File: config.mk
export PLATFORM = asap7
export DESIGN_NAME = tft_spi_sink_flat
export DESIGN_NICKNAME = d
export VERILOG_FILES = /design/src/rtl/tft_pkg.sv /design/src/rtl/tft_spi_sink_if.sv /design/src/rtl/spi_byte_rx.sv /design/src/rtl/tft_spi_sink.sv /design/src/flat_wrapper.sv
export SDC_FILE = /design/constraint.sdc
export NUM_CORES = 1
export LEC_CHECK = 0
export ABC_AREA = 1
export BUFFER_PORTS_ARGS = -buffer_cell BUFx4_ASAP7_75t_R
export CAP_MARGIN = 30
export CORE_MARGIN = 1
export CORE_UTILIZATION = 60
export CORNER = WC
export CTS_CLUSTER_SIZE = 16
export DETAILED_ROUTE_END_ITERATION = 8
export PLACE_DENSITY = 0.81
export RECOVER_POWER = 100
export SYNTH_ARGS = -nofsm -noshare
export SYNTH_HDL_FRONTEND = slang
export SYNTH_SLANG_ARGS = --single-unit
File: constraint.sdc
# times in ps, capacitances in fF
create_clock -name clk -period 640 [get_ports clk]
set_clock_uncertainty 5 [all_clocks]
set_input_delay 96 -clock clk [delete_from_list [all_inputs] [get_ports clk]]
set_output_delay 96 -clock clk [all_outputs]
set_load 1 [all_outputs]
File: src/rtl/tft_pkg.sv
// Shared TFT command constants, default panel geometry and decoder state codes
// used by the SPI sink (and its transmit-side peers).
package tft_pkg;

    localparam logic [7:0] CMD_CASET = 8'h2A;
    localparam logic [7:0] CMD_PASET = 8'h2B;
    localparam logic [7:0] CMD_RAMWR = 8'h2C;

    localparam int DEFAULT_WIDTH  = 240;
    localparam int DEFAULT_HEIGHT = 320;

    // CASET(k)/PASET(k) share one state code each; k lives in a separate index.
    typedef logic [2:0] dec_state_t;
    localparam dec_state_t ST_IDLE     = 3'd0;
    localparam dec_state_t ST_CASET    = 3'd1;
    localparam dec_state_t ST_PASET    = 3'd2;
    localparam dec_state_t ST_RAMWR_HI = 3'd3;
    localparam dec_state_t ST_RAMWR_LO = 3'd4;

endpackage

File: src/rtl/tft_spi_sink_if.sv
// Pin-level SPI inputs plus the decoded byte/pixel/window outputs of the sink.
interface tft_spi_sink_if;
  logic        tft_clk;
  logic        tft_mosi;
  logic        tft_dc;
  logic        tft_cs;
  logic        byte_valid;
  logic [7:0]  byte_data;
  logic        byte_dc;
  logic        pix_valid;
  logic [8:0]  pix_x;
  logic [8:0]  pix_y;
  logic [15:0] pix_rgb;
  logic [15:0] win_x0;
  logic [15:0] win_x1;
  logic [15:0] win_y0;
  logic [15:0] win_y1;
  logic        frame_err;

  modport master (
    output tft_clk, tft_mosi, tft_dc, tft_cs,
    input  byte_valid, byte_data, byte_dc, pix_valid, pix_x, pix_y, pix_rgb,
    input  win_x0, win_x1, win_y0, win_y1, frame_err
  );

  modport slave (
    input  tft_clk, tft_mosi, tft_dc, tft_cs,
    output byte_valid, byte_data, byte_dc, pix_valid, pix_x, pix_y, pix_rgb,
    output win_x0, win_x1, win_y0, win_y1, frame_err
  );
endinterface

File: src/rtl/spi_byte_rx.sv
// Synchronizes the raw SPI pins into clk, shifts bits in on rising tft_clk and
// emits one byte strobe per 8 bits; partial bytes cut off by cs set frame_err.
module spi_byte_rx #(
  parameter int SYNC_STAGES = 2
) (
  input  logic       clk,
  input  logic       rst,
  input  logic       tft_clk,
  input  logic       tft_mosi,
  input  logic       tft_dc,
  input  logic       tft_cs,
  output logic       byte_valid,
  output logic [7:0] byte_data,
  output logic       byte_dc,
  output logic       frame_err
);

  logic [3:0] pin_raw;
  logic [3:0] pin_sync;

  assign pin_raw = {tft_cs, tft_dc, tft_mosi, tft_clk};

  // cs chain resets to 1 so the bus looks deselected until the pins propagate.
  for (genvar gi = 0; gi < 4; gi++) begin : g_sync
    logic [SYNC_STAGES-1:0] chain_reg;
    always_ff @(posedge clk) begin
      if (rst) chain_reg <= (gi == 3) ? '1 : '0;
      else     chain_reg <= {chain_reg[SYNC_STAGES-2:0], pin_raw[gi]};
    end
    assign pin_sync[gi] = chain_reg[SYNC_STAGES-1];
  end

  logic       s_clk, s_mosi, s_dc, s_cs;
  logic       clk_prev_reg;
  logic [6:0] shift_reg;
  logic [2:0] bit_cnt_reg;
  logic       byte_valid_reg, byte_dc_reg, frame_err_reg;
  logic [7:0] byte_data_reg;

  assign {s_cs, s_dc, s_mosi, s_clk} = pin_sync;

  always_ff @(posedge clk) begin
    byte_valid_reg <= 1'b0;
    if (rst) begin
      clk_prev_reg  <= 1'b0;
      shift_reg     <= '0;
      bit_cnt_reg   <= '0;
      byte_data_reg <= '0;
      byte_dc_reg   <= 1'b0;
      frame_err_reg <= 1'b0;
    end else begin
      clk_prev_reg <= s_clk;
      if (s_cs) begin
        bit_cnt_reg <= '0;
        if (bit_cnt_reg != 3'd0) frame_err_reg <= 1'b1;
      end else if (s_clk && !clk_prev_reg) begin
        if (bit_cnt_reg == 3'd7) begin
          byte_valid_reg <= 1'b1;
          byte_data_reg  <= {shift_reg, s_mosi};
          byte_dc_reg    <= s_dc;
          bit_cnt_reg    <= '0;
        end else begin
          shift_reg   <= {shift_reg[5:0], s_mosi};
          bit_cnt_reg <= bit_cnt_reg + 3'd1;
        end
      end
    end
  end

  assign byte_valid = byte_valid_reg;
  assign byte_data  = byte_data_reg;
  assign byte_dc    = byte_dc_reg;
  assign frame_err  = frame_err_reg;

endmodule

File: src/rtl/tft_spi_sink.sv
// TFT display-controller model: decodes CASET/PASET/RAMWR from the received
// byte stream into an address window and a stream of addressed RGB565 pixels.
module tft_spi_sink
  import tft_pkg::*;
#(
  parameter int WIDTH       = DEFAULT_WIDTH,
  parameter int HEIGHT      = DEFAULT_HEIGHT,
  parameter int SYNC_STAGES = 2
) (
  input logic            clk,
  input logic            rst,
  tft_spi_sink_if.slave  bus
);

  localparam logic [15:0] WIDTH_L  = 16'(WIDTH);
  localparam logic [15:0] HEIGHT_L = 16'(HEIGHT);

  logic       rx_valid, rx_dc, rx_ferr;
  logic [7:0] rx_data;

  spi_byte_rx #(.SYNC_STAGES(SYNC_STAGES)) u_rx (
    .clk        (clk),
    .rst        (rst),
    .tft_clk    (bus.tft_clk),
    .tft_mosi   (bus.tft_mosi),
    .tft_dc     (bus.tft_dc),
    .tft_cs     (bus.tft_cs),
    .byte_valid (rx_valid),
    .byte_data  (rx_data),
    .byte_dc    (rx_dc),
    .frame_err  (rx_ferr)
  );

  dec_state_t  state_reg;
  logic [1:0]  idx_reg;
  logic [23:0] param_reg;
  logic [7:0]  hi_reg;
  logic [15:0] cx_reg, cy_reg;
  logic [15:0] win_x0_reg, win_x1_reg, win_y0_reg, win_y1_reg;
  logic        pix_valid_reg;
  logic [8:0]  pix_x_reg, pix_y_reg;
  logic [15:0] pix_rgb_reg;

  always_ff @(posedge clk) begin
    pix_valid_reg <= 1'b0;
    if (rst) begin
      state_reg   <= ST_IDLE;
      idx_reg     <= '0;
      param_reg   <= '0;
      hi_reg      <= '0;
      cx_reg      <= '0;
      cy_reg      <= '0;
      win_x0_reg  <= '0;
      win_x1_reg  <= WIDTH_L - 16'd1;
      win_y0_reg  <= '0;
      win_y1_reg  <= HEIGHT_L - 16'd1;
      pix_x_reg   <= '0;
      pix_y_reg   <= '0;
      pix_rgb_reg <= '0;
    end else if (rx_valid) begin
      if (!rx_dc) begin
        // Any command restarts decoding; half-collected parameters are dropped.
        idx_reg <= '0;
        case (rx_data)
          CMD_CASET: state_reg <= ST_CASET;
          CMD_PASET: state_reg <= ST_PASET;
          CMD_RAMWR: begin
            state_reg <= ST_RAMWR_HI;
            cx_reg    <= win_x0_reg;
            cy_reg    <= win_y0_reg;
          end
          default:   state_reg <= ST_IDLE;
        endcase
      end else begin
        case (state_reg)
          ST_CASET, ST_PASET: begin
            idx_reg   <= idx_reg + 2'd1;
            param_reg <= {param_reg[15:0], rx_data};
            if (idx_reg == 2'd3) begin
              if (state_reg == ST_CASET) begin
                win_x0_reg <= param_reg[23:8];
                win_x1_reg <= {param_reg[7:0], rx_data};
              end else begin
                win_y0_reg <= param_reg[23:8];
                win_y1_reg <= {param_reg[7:0], rx_data};
              end
              state_reg <= ST_IDLE;
            end
          end
          ST_RAMWR_HI: begin
            hi_reg    <= rx_data;
            state_reg <= ST_RAMWR_LO;
          end
          ST_RAMWR_LO: begin
            pix_valid_reg <= (cx_reg < WIDTH_L) && (cy_reg < HEIGHT_L);
            pix_x_reg     <= cx_reg[8:0];
            pix_y_reg     <= cy_reg[8:0];
            pix_rgb_reg   <= {hi_reg, rx_data};
            if (cx_reg >= win_x1_reg) begin
              cx_reg <= win_x0_reg;
              cy_reg <= (cy_reg >= win_y1_reg) ? win_y0_reg : cy_reg + 16'd1;
            end else begin
              cx_reg <= cx_reg + 16'd1;
            end
            state_reg <= ST_RAMWR_HI;
          end
          default: ;
        endcase
      end
    end
  end

  assign bus.byte_valid = rx_valid;
  assign bus.byte_data  = rx_data;
  assign bus.byte_dc    = rx_dc;
  assign bus.frame_err  = rx_ferr;
  assign bus.pix_valid  = pix_valid_reg;
  assign bus.pix_x      = pix_x_reg;
  assign bus.pix_y      = pix_y_reg;
  assign bus.pix_rgb    = pix_rgb_reg;
  assign bus.win_x0     = win_x0_reg;
  assign bus.win_x1     = win_x1_reg;
  assign bus.win_y0     = win_y0_reg;
  assign bus.win_y1     = win_y1_reg;

endmodule

File: src/flat_wrapper.sv
// flat-port wrapper written by rule: the top's interface ports become plain ports
module tft_spi_sink_flat import tft_pkg::*;
#(
  parameter int WIDTH       = DEFAULT_WIDTH,
  parameter int HEIGHT      = DEFAULT_HEIGHT,
  parameter int SYNC_STAGES = 2
)
  (clk, rst, bus_tft_clk, bus_tft_mosi, bus_tft_dc, bus_tft_cs, bus_byte_valid, bus_byte_data, bus_byte_dc, bus_pix_valid, bus_pix_x, bus_pix_y, bus_pix_rgb, bus_win_x0, bus_win_x1, bus_win_y0, bus_win_y1, bus_frame_err);
  tft_spi_sink_if bus_i ();
  input logic clk;
  input logic rst;
  input wire logic [$bits(bus_i.tft_clk)-1:0] bus_tft_clk;
  input wire logic [$bits(bus_i.tft_mosi)-1:0] bus_tft_mosi;
  input wire logic [$bits(bus_i.tft_dc)-1:0] bus_tft_dc;
  input wire logic [$bits(bus_i.tft_cs)-1:0] bus_tft_cs;
  output wire logic [$bits(bus_i.byte_valid)-1:0] bus_byte_valid;
  output wire logic [$bits(bus_i.byte_data)-1:0] bus_byte_data;
  output wire logic [$bits(bus_i.byte_dc)-1:0] bus_byte_dc;
  output wire logic [$bits(bus_i.pix_valid)-1:0] bus_pix_valid;
  output wire logic [$bits(bus_i.pix_x)-1:0] bus_pix_x;
  output wire logic [$bits(bus_i.pix_y)-1:0] bus_pix_y;
  output wire logic [$bits(bus_i.pix_rgb)-1:0] bus_pix_rgb;
  output wire logic [$bits(bus_i.win_x0)-1:0] bus_win_x0;
  output wire logic [$bits(bus_i.win_x1)-1:0] bus_win_x1;
  output wire logic [$bits(bus_i.win_y0)-1:0] bus_win_y0;
  output wire logic [$bits(bus_i.win_y1)-1:0] bus_win_y1;
  output wire logic [$bits(bus_i.frame_err)-1:0] bus_frame_err;
  assign bus_i.tft_clk = bus_tft_clk;
  assign bus_i.tft_mosi = bus_tft_mosi;
  assign bus_i.tft_dc = bus_tft_dc;
  assign bus_i.tft_cs = bus_tft_cs;
  assign bus_byte_valid = bus_i.byte_valid;
  assign bus_byte_data = bus_i.byte_data;
  assign bus_byte_dc = bus_i.byte_dc;
  assign bus_pix_valid = bus_i.pix_valid;
  assign bus_pix_x = bus_i.pix_x;
  assign bus_pix_y = bus_i.pix_y;
  assign bus_pix_rgb = bus_i.pix_rgb;
  assign bus_win_x0 = bus_i.win_x0;
  assign bus_win_x1 = bus_i.win_x1;
  assign bus_win_y0 = bus_i.win_y0;
  assign bus_win_y1 = bus_i.win_y1;
  assign bus_frame_err = bus_i.frame_err;
  tft_spi_sink #(.WIDTH(WIDTH), .HEIGHT(HEIGHT), .SYNC_STAGES(SYNC_STAGES)) u_core (.clk(clk), .rst(rst), .bus(bus_i));
endmodule
# Word-level counts from Yosys, hierarchy flattened
# Index checks and enable logic that the tools add are counted.
totals:
  output_inout_bits: 110
  wordCells: 92
  ff_bits: 198
classes:
  magnitude_cmp: 4
  eq_ne: 14
  muxes: 17
  reduce_logical: 21
  add_sub_neg: 4
  bitwise: 7
ops:
  columns: ["op", "n"]
  rows:
  - ["2-to-1 mux 16 bit", 9]
  - ["adder 16 x 1 -> 16 bit (second input constant)", 2]
  - ["greater-or-equal comparator 16 bit", 2]
  - ["== test 8 x 6 -> 1 bit (second input constant)", 3]
  - ["AND reduction 3 bit", 7]
  - ["< comparator 16 x 8 -> 1 bit (second input constant)", 1]
  - ["< comparator 16 x 9 -> 1 bit (second input constant)", 1]
  - ["AND reduction 5 bit", 2]
  - ["2-to-1 mux 3 bit", 3]
  - ["case mux 3 bit (3 select lines)", 1]
  - ["inverter 1 bit", 7]
  - ["== test 3 x 2 -> 1 bit (second input constant)", 2]
  - ["== test 3 bit (second input constant)", 2]
  - ["inequality test 2 x 1 -> 1 bit (second input constant)", 3]
  - ["case mux 2 bit (3 select lines)", 1]
  - ["2-to-1 mux 2 bit", 2]
  - ["inequality test 4 x 1 -> 1 bit (second input constant)", 1]
  - ["AND reduction 2 bit", 2]
  - ["AND reduction 4 bit", 1]
  - ["OR reduction 2 bit", 2]
  - ["OR reduction 4 bit", 1]
  - ["adder 3 x 1 -> 3 bit (second input constant)", 1]
  - ["== test 3 x 1 -> 1 bit (second input constant)", 1]
  - ["inequality test 3 x 2 -> 1 bit (second input constant)", 1]
  - ["other kinds (8)", 9]

# Logic depth before layout (Yosys ltp)
# Gate-level depths: netlist (run 1).
depth:
  word_depth: 5
  mapped_depth: 12
  mapped_depth_nobuf: 10

# Hierarchy
# Synthesis (run 1) repeated with hierarchy kept, for this count alone.
hier_totals:
  hier_cells: 1239
  area_unflattened_um2: 157.129
by_module_without_submodules:
  columns: ["mod", "cells_per_inst", "area_per_inst_um2", "instances"]
  rows:
  - ["tft_spi_sink", 1097, 136.133, 1]
  - ["spi_byte_rx", 142, 20.995, 1]

# Least setup slack after synthesis (run 1)
# Ideal clock, no wire load.
synth_timing:
  path_type: "reg-to-reg"
  startpoint: "register u_core.cx_reg[15]"
  endpoint: "register u_core.cy_reg[5]"
  required_ps: 605.1
  synth_period_minus_slack_ps: 474.6
  setup_ps: 29.9
  setup_slack_ps: 165.4
  stages_incl_launch_ff: 11
  arrival_time_ps: 439.7
  path_cell_list: "DFFHQNx1 > XNOR2x2 > NAND2x1 > NOR2x1 > NAND2x1 > AOI21x1 > OAI21x1 > BUFx6f > BUFx12f > NAND2x2 > AOI21x1"
synth_between:
  elab_chain_len: 3
synth_lines:
  columns: ["element", "line", "source"]
  rows:
  - ["start, declared", "tft_spi_sink.sv:38", "logic [15:0] cx_reg, cy_reg;"]
  - ["start signal, assigned", "tft_spi_sink.sv:69", "cx_reg <= win_x0_reg;"]
  - ["start signal, assigned", "tft_spi_sink.sv:100", "cx_reg <= win_x0_reg;"]
  - ["start signal, assigned", "tft_spi_sink.sv:103", "cx_reg <= cx_reg + 16'd1;"]
  - ["greater-or-equal comparator 16 bit", "tft_spi_sink.sv:99", "if (cx_reg >= win_x1_reg) begin"]
  - ["inequality test 2 x 1 -> 1 bit (no source line)", null, null]
  - ["AND reduction 4 bit (no source line)", null, null]
  - ["end signal, assigned", "tft_spi_sink.sv:70", "cy_reg <= win_y0_reg;"]
  - ["end signal, assigned", "tft_spi_sink.sv:101", "cy_reg <= (cy_reg >= win_y1_reg) ? win_y0_reg : cy_reg + 16'd1;"]
  - ["end, declared", "tft_spi_sink.sv:38", null]
# No other way between the ends.
# A chain may end at the register's enable or synchronous reset.

# Worst setup path after layout (run 1)
layout_timing:
  startpoint: "input port rst"
  endpoint: "register u_core.pix_y_reg[2], in the netlist u_core.bus.pix_y[2]"
layout_rtl:
  columns: ["element", "line", "source"]
  rows:
  - ["start, declared", "flat_wrapper.sv:11", "input logic rst;"]
  - ["end signal, assigned", "tft_spi_sink.sv:97", "pix_y_reg <= cy_reg[8:0];"]
  - ["end, declared", "tft_spi_sink.sv:41", "logic [8:0] pix_x_reg, pix_y_reg;"]
# No word-level cell between the ends.

==> results of run 1 <==
[cells in the mapped netlist (all sizes together)]
cell / count
OA211: 75
AND3: 14
AO32: 1
XNOR2: 13
XOR2: 32
OR2: 1
OAI21: 58
BUF: 144
OR4: 3
AOI21: 74
NAND2: 162
AND5: 2
INV: 213
NOR2: 106
AO21: 45
NOR3: 2
AND4: 3
OR3: 4
NAND3: 4
AND2: 18
AOI22: 2
DFFHQN: 198
OA21: 112
[layer usage]
metal / up-vias / share of wire [%] / GRT usage (%)
M1: 4016 / - / -
M5: 0 / 2.1 / 2.29
M6: 0 / 0 / 0
M3: 506 / 50 / 23.3
M7: - / 0 / 0
M4: 87 / 8.9 / 2.69
M2: 5615 / 39 / 27.1
[metrics by stage]
step | power, W | util (%)
after floorplan | 0.000310 | -
after global placement | 0.000311 | 62.8
after detailed placement | 0.000311 | 62.8
after CTS | 0.000540 | 65.9
after global routing | 0.000548 | 65.8
final | 0.000539 | 65.8
[power by group]
part	internal, W	total [W]	switching [W]
combinational	0.00000312	0.0000114	0.00000630
clock	0.000110	0.000238	0.000128
sequential	0.000288	0.000289	0.000000433
[worst max-delay path: stages]
cell,delay (ps)
BUFx2,115
INVx2,193
BUFx2,149
OA211x2,110
[path summary, 6_finish.rpt]
check | slack (ps) | end | cells after the start | from
worst max-delay path | 59 | u_core.bus.pix_y[2] | 4 | rst
worst min-delay path | 27 | u_core.u_rx.g_sync[0].chain_reg[0] | 3 | bus_tft_clk
worst max register to register | 64 | u_core.cy_reg[13] | 10 | u_core.cx_reg[15]
worst min register to register | 61 | u_core.u_rx.g_sync[0].chain_reg[1] | 1 | u_core.u_rx.g_sync[0].chain_reg[0]
[placed cells by master (no fill, tap or decap), types with 3 or more instances in the layout]
master / instances
AND3x1: 14
AO21x1: 45
OA21x2: 112
XNOR2x2: 11
AOI21x1: 74
AND2x2: 18
OR4x1: 3
CKINVDCx8: 4
BUFx10: 17
BUFx2: 16
XOR2x2: 32
OA211x2: 75
OAI21x1: 58
OR3x1: 4
INVx2: 9
BUFx4: 115
NOR2x1: 106
AND4x1: 3
CKINVDCx9p33: 3
BUFx3: 3
NAND2x2: 12
NAND2x1: 150
INVx1: 201
NAND3x1: 4
DFFHQNx1: 198
[final cells by class]
cell class	instances	area share, %
multi-input combinational	731	45.4
inverter	213	5.69
timing repair buffer	134	7.86
tap	118	2.05
clock inverter	13	2.44
sequential	198	34.3
clock buffer	19	2.19
[repair_timing]
action	CTS	global route
gates resized for setup	0	0
hold endpoints to repair	3	1
hold buffers	3	1
[cells by family (layout without fill, tap and decap cells)]
kind of cell | Yosys count | in the layout
AND/OR/NAND/NOR | 319 | 319
flip-flops | 198 | 198
buffers and inverters | 357 | 379
AO/OA/AOI/OAI | 367 | 367
XOR/XNOR | 45 | 45
==> run metrics, run 1 <==
share of the synthesized area in the top cell type a little under two fifths; DP Cell Count roughly 1400; type of origin of the critical path primary input; cts bufs inserted 17; starting density of the core roughly 61%; M2 Routed Length ~1.2 mm; Hold Violations, Final 0; HP Class primary input to flip-flop; area of the multi-input gates 76.4 um2; M4 WL between 200 and 300 um; nets@finish between 1000 and 1500; post-synthesis compound-gate area fraction 25.8%; Max clock buf depth 2; H-tree depth 4; Non-Filler Instances between 1000 and 1500; # fillers roughly 1300; synth top area cells DFFHQNx1, NAND2x1, OA21x2, BUFx2, NOR2x1; antenna cells 0; CTS root buffer BUFx4; I/O pin cnt between 100 and 150; total wire length roughly 3 mm; RSZ-0062 raised after global routing false; P per Cell Area 3210 mW/mm2; Worst VDD drop 0.00166 V; leading area contributor after synthesis DFFHQNx1; Seq/Total Area, Yosys a little under two fifths; CTS tree built; Worst EP required roughly 750 ps; initial DRC count 200; Placed Area 160 um2; first-pass GRT wire length approximately 4.8 mm; max reg flops 24; post-synthesis xor/xnor area fraction about 4.7%; vias in the first global route between 9000 and 10000; DRC 0; worst-margin pin slew 349 ps; share of cells above drive strength 1 between 30% and 40%; Max Fclk roughly 1.7 GHz; area delta synth->final 8.52%; DR pass1 iterations 4; Yosys reg bits between 150 and 200; core area ~260 um2; CTS clk-pin slew, worst paths slightly above 30 ps; post-synthesis simple-gate area fraction a little under a fifth; Netlist cell types 32; Setup Viol. Count Final 0; Synthesis Warnings 1; FF/Latch Area 57.7 um2; fin. max-slew vios 65; DRT antenna net count 0; crit path kind primary input to flip-flop; mapped cell area approximately 150 um2; # rows between 50 and 60; final worst slack between 50 and 60 ps; via/cell ratio about 7; Max transition margin -9.20%; peak fanout along the critical path 64; HPWL Detailed around 2.2 mm; GRT overflow 0; final worst path period share between 90% and 100%; Min Hold Slack between 20 and 30 ps; Tmin final just under 600 ps; DIE HEIGHT 18.1 um; setup TNS 0 ps; WL per Instance 2.14 um; finished layout cell area between 150 and 200 um2; P_leak roughly 2600 nW; adder-cell area share of the yosys netlist 0%; Synth Net Count roughly 1300; status finished, violations left; max_cap viols 0; Vias ~10000; largest family of logic cells by synthesized area compound AO/OA/AOI/OAI gates; largest net degree at the start of global routing 65; post-CTS setup repair buffer count 0; Die ar. between 300 and 400 um2; Num Clock Sinks around 200; chip width ~18 um; Setup crit end kind flip-flop; dpl ws 101 ps; WL M3 1.53 mm; Post-Syn Instances 1286; violated checks slew limit; I/O Buffers between 100 and 150; CP arrival approximately 690 ps; GPL Wtd Cong between 0.5 and 0.6; Worst-Skew Late Latency approximately 130 ps; GRT Util Overall between 10% and 20%; syn_area_per_cell roughly 0.12 um2
Note: power is estimated with default switching activity, not from simulation.
==> run 2, diff against run 1 <==
ABC_AREA = not set   (was 1)
PLACE_DENSITY = 0.82   (was 0.81)
==> run 2 against run 1 <==
  * The flow still finishes with violations (slew limit)
  * Global-route usage increased by 0.095 points
  * Critical endpoint is now u_core.cx_reg[1]
  * Die area decreased by 4.6%
  * Sequential power is essentially flat
  * Fmax shrank 1.7%
  * Count of clock-buffer cells in the layout did not move
  * Cell count down 8.9%
  * Sequential share of layout area grew 2.9 points
  * Sequential cell count stayed put
  * Synthesized cell count fell by 5.0%
  * Synthesized area shrank 5.2%
==> run metrics, run 2 <==
final worst path period share between 90% and 100%; DIE HEIGHT around 18 um; nets@finish between 1000 and 1500; max_cap viols 0; Tmin final 590 ps; fin. max-slew vios 44; Int Power 0.000394 W; vias in the first global route just under 9000; total wire length 2.94 mm; Synth Net Count 1228; DRT antenna net count 0; Synthesis Warnings 1; leading area contributor after synthesis DFFHQNx1; largest net degree at the start of global routing 68; Die ar. between 300 and 400 um2; GRT busiest layer M2; R2R setup slack 50 ps; top_reg_cell synth DFFHQNx1; Worst EP required about 740 ps; Min Hold Slack about 8.6 ps; setup TNS 0 ps; WL per Instance 2.26 um; Num Clock Sinks about 200; post-CTS setup repair buffer count 0; worst-margin pin slew 398 ps; Worst VDD drop approximately 0.0015 V; share of the synthesized area in the top cell type between 30% and 40%; Post-Syn Instances between 1000 and 1500; Setup crit end kind flip-flop; finished layout cell area between 150 and 200 um2; async set-reset flop share out of synthesis 0%; Worst Setup EP u_core.cx_reg[1]; sw frac 23.7%; dpl ws between 50 and 60 ps; Max clock buf depth 2; Max transition margin -24.4%; top-count cell post-synth BUFx2; area of the multi-input gates between 60 and 70 um2; # fillers 1184; final worst slack between 40 and 50 ps; I/O pin cnt around 120; core area 240 um2; # rows between 50 and 60; Vias a little under 10000; peak fanout along the critical path 25; M3 Use GR between 20% and 30%; commonest non-fill, non-tap cells in the layout DFFHQNx1, INVx1, NAND2x1; Placed Area 148 um2; GPL Wtd Cong between 0.5 and 0.6; HPWL Detailed ~2.2 mm; final core occ 64.5%; Worst-Skew Late Latency 129 ps; Max Fclk 1.69 GHz; worst r2r src u_core.cx_reg[7]; commonest non-fill, non-tap cell in the layout DFFHQNx1; H-tree depth 4; mapped cell area 147 um2; status finished, violations left; CTS clk-pin slew, worst paths 29 ps; GRT overflow 0; Crit Reg-Reg Endpoint u_core.cx_reg[1]; Critical Path Start u_core.cx_reg[7]; starting density of the core between 60 and 70%; share of cells above drive strength 1 between 30% and 40%; initial DRC count about 360; HP Class primary input to flip-flop; crit path kind flip-flop to flip-flop; Comb power frac under 10%; M2 GRT Util a little over a quarter; top cells by count, synth BUFx2, DFFHQNx1, INVx1; CP arrival around 690 ps; Yosys reg bits around 200; Hold Violations, Final 0; violated checks slew limit; antenna cells 0; cell depth of the worst flop-to-flop path 9; first-pass GRT wire length between 4 and 5 mm; Seq/Total Area, Yosys roughly two fifths; Flop pwr share between 50% and 60%; type of origin of the critical path flip-flop; Netlist cell types 35; area delta synth->final 5.51%; DRC 0; syn_area_per_cell 0.120 um2; RSZ-0062 raised after global routing false; CTS root buffer BUFx4; max reg flops 24; GR Util M4 ~2.9%; synth top area cells DFFHQNx1, OA211x2, BUFx2, NAND2x1, INVx1; P_leak 2410 nW; Net Sw Power about 0.00012 W; cts bufs inserted 17; CTS tree built; DR pass1 iterations 4; Setup Viol. Count Final 0; via/cell ratio 7.59; FF/Latch Area a little under 60 um2; I/O Buffers around 120; power share of the clock group roughly 43%; P per Cell Area around 3400 mW/mm2; chip width roughly 18 um; GRT Util Overall a little under an eighth
-- run 2: cell count changes after synthesis, moves of 20 or more --
cell / previous run / this run
AOI21x1: 74 / 17
BUFx2: 129 / 219
INVx1: 195 / 169
NOR2x1: 106 / 22
OAI21x1: 58 / 13
OA21x2: 112 / 17
AO21x1: 45 / 65
XOR2x2: 32 / 4
OA211x2: 75 / 147
OR3x1: 4 / 26
OR2x2: 1 / 24
-- run 2: metrics by stage --
step                      power (W)  cells
after floorplan            0.000308   1222
after global placement     0.000308   1263
after detailed placement   0.000308   1263
after CTS                  0.000520   1295
after global routing       0.000529   1299
final                      0.000519   1299
-- run 2: worst min path at each step --
stage,from,to,slack (ps),depth (start not counted)
after floorplan,u_core.u_rx.g_sync[3].chain_reg[0],u_core.u_rx.g_sync[3].chain_reg[1],62,1
after global placement,u_core.u_rx.g_sync[3].chain_reg[0],u_core.u_rx.g_sync[3].chain_reg[1],64,1
after global routing,bus_tft_cs,u_core.u_rx.g_sync[3].chain_reg[0],1,2
after detailed placement,u_core.u_rx.g_sync[3].chain_reg[0],u_core.u_rx.g_sync[3].chain_reg[1],63,1
after CTS,bus_tft_dc,u_core.u_rx.g_sync[2].chain_reg[0],0.02,2
final,bus_tft_cs,u_core.u_rx.g_sync[3].chain_reg[0],9,2
-- run 2: cell type report --
type	instances	area share, %
clock buffer	19	2.32
inverter	169	4.77
clock inverter	13	1.89
multi-input combinational	628	41.9
sequential	198	37.3
timing repair buffer	158	9.72
tap	114	2.15
-- run 2: cells by family after synthesis --
logic type	Yosys count	share of synthesized area, %
buf+inv	396	16.5
compound gates	306	23.7
simple gates	303	18.5
flops	198	39.3
xor+xnor	15	1.66
fa+ha+maj	4	0.357
-- run 2: per-layer routing --
layer,wire [um],vias to the layer above
M7,0,-
M6,0,0
M5,84,0
M4,310,107
M3,1460,650
M2,1080,5273
M1,-,3830
-- run 2: repair_timing --
| item | in CTS | in global routing |
|---|---|---|
| resized for setup | 0 | 0 |
| endpoints found under the hold margin | 0 | 3 |
| hold buffers | 0 | 3 |
-- run 2: power groups by stage --
stage / combinational [W] / sequential [W] / clock (W)
3_3_place_gp: 0.00000808 / 0.000300 / 0
4_1_cts: 0.00000808 / 0.000290 / 0.000222
3_5_place_dp: 0.00000807 / 0.000300 / 0
2_1_floorplan: 0.00000764 / 0.000300 / 0
5_1_grt: 0.00000861 / 0.000289 / 0.000231
6_report: 0.00000823 / 0.000290 / 0.000222
-- run 2: worst max-delay path: stages, from the launching register on --
cell and delay (ps):
DFFHQNx1 85, XNOR2x2 59, OA211x2 57, OA211x2 55
AO221x1 48, AO221x2 82, BUFx6f 55, INVx1 43
AO22x1 46, OA21x2 31
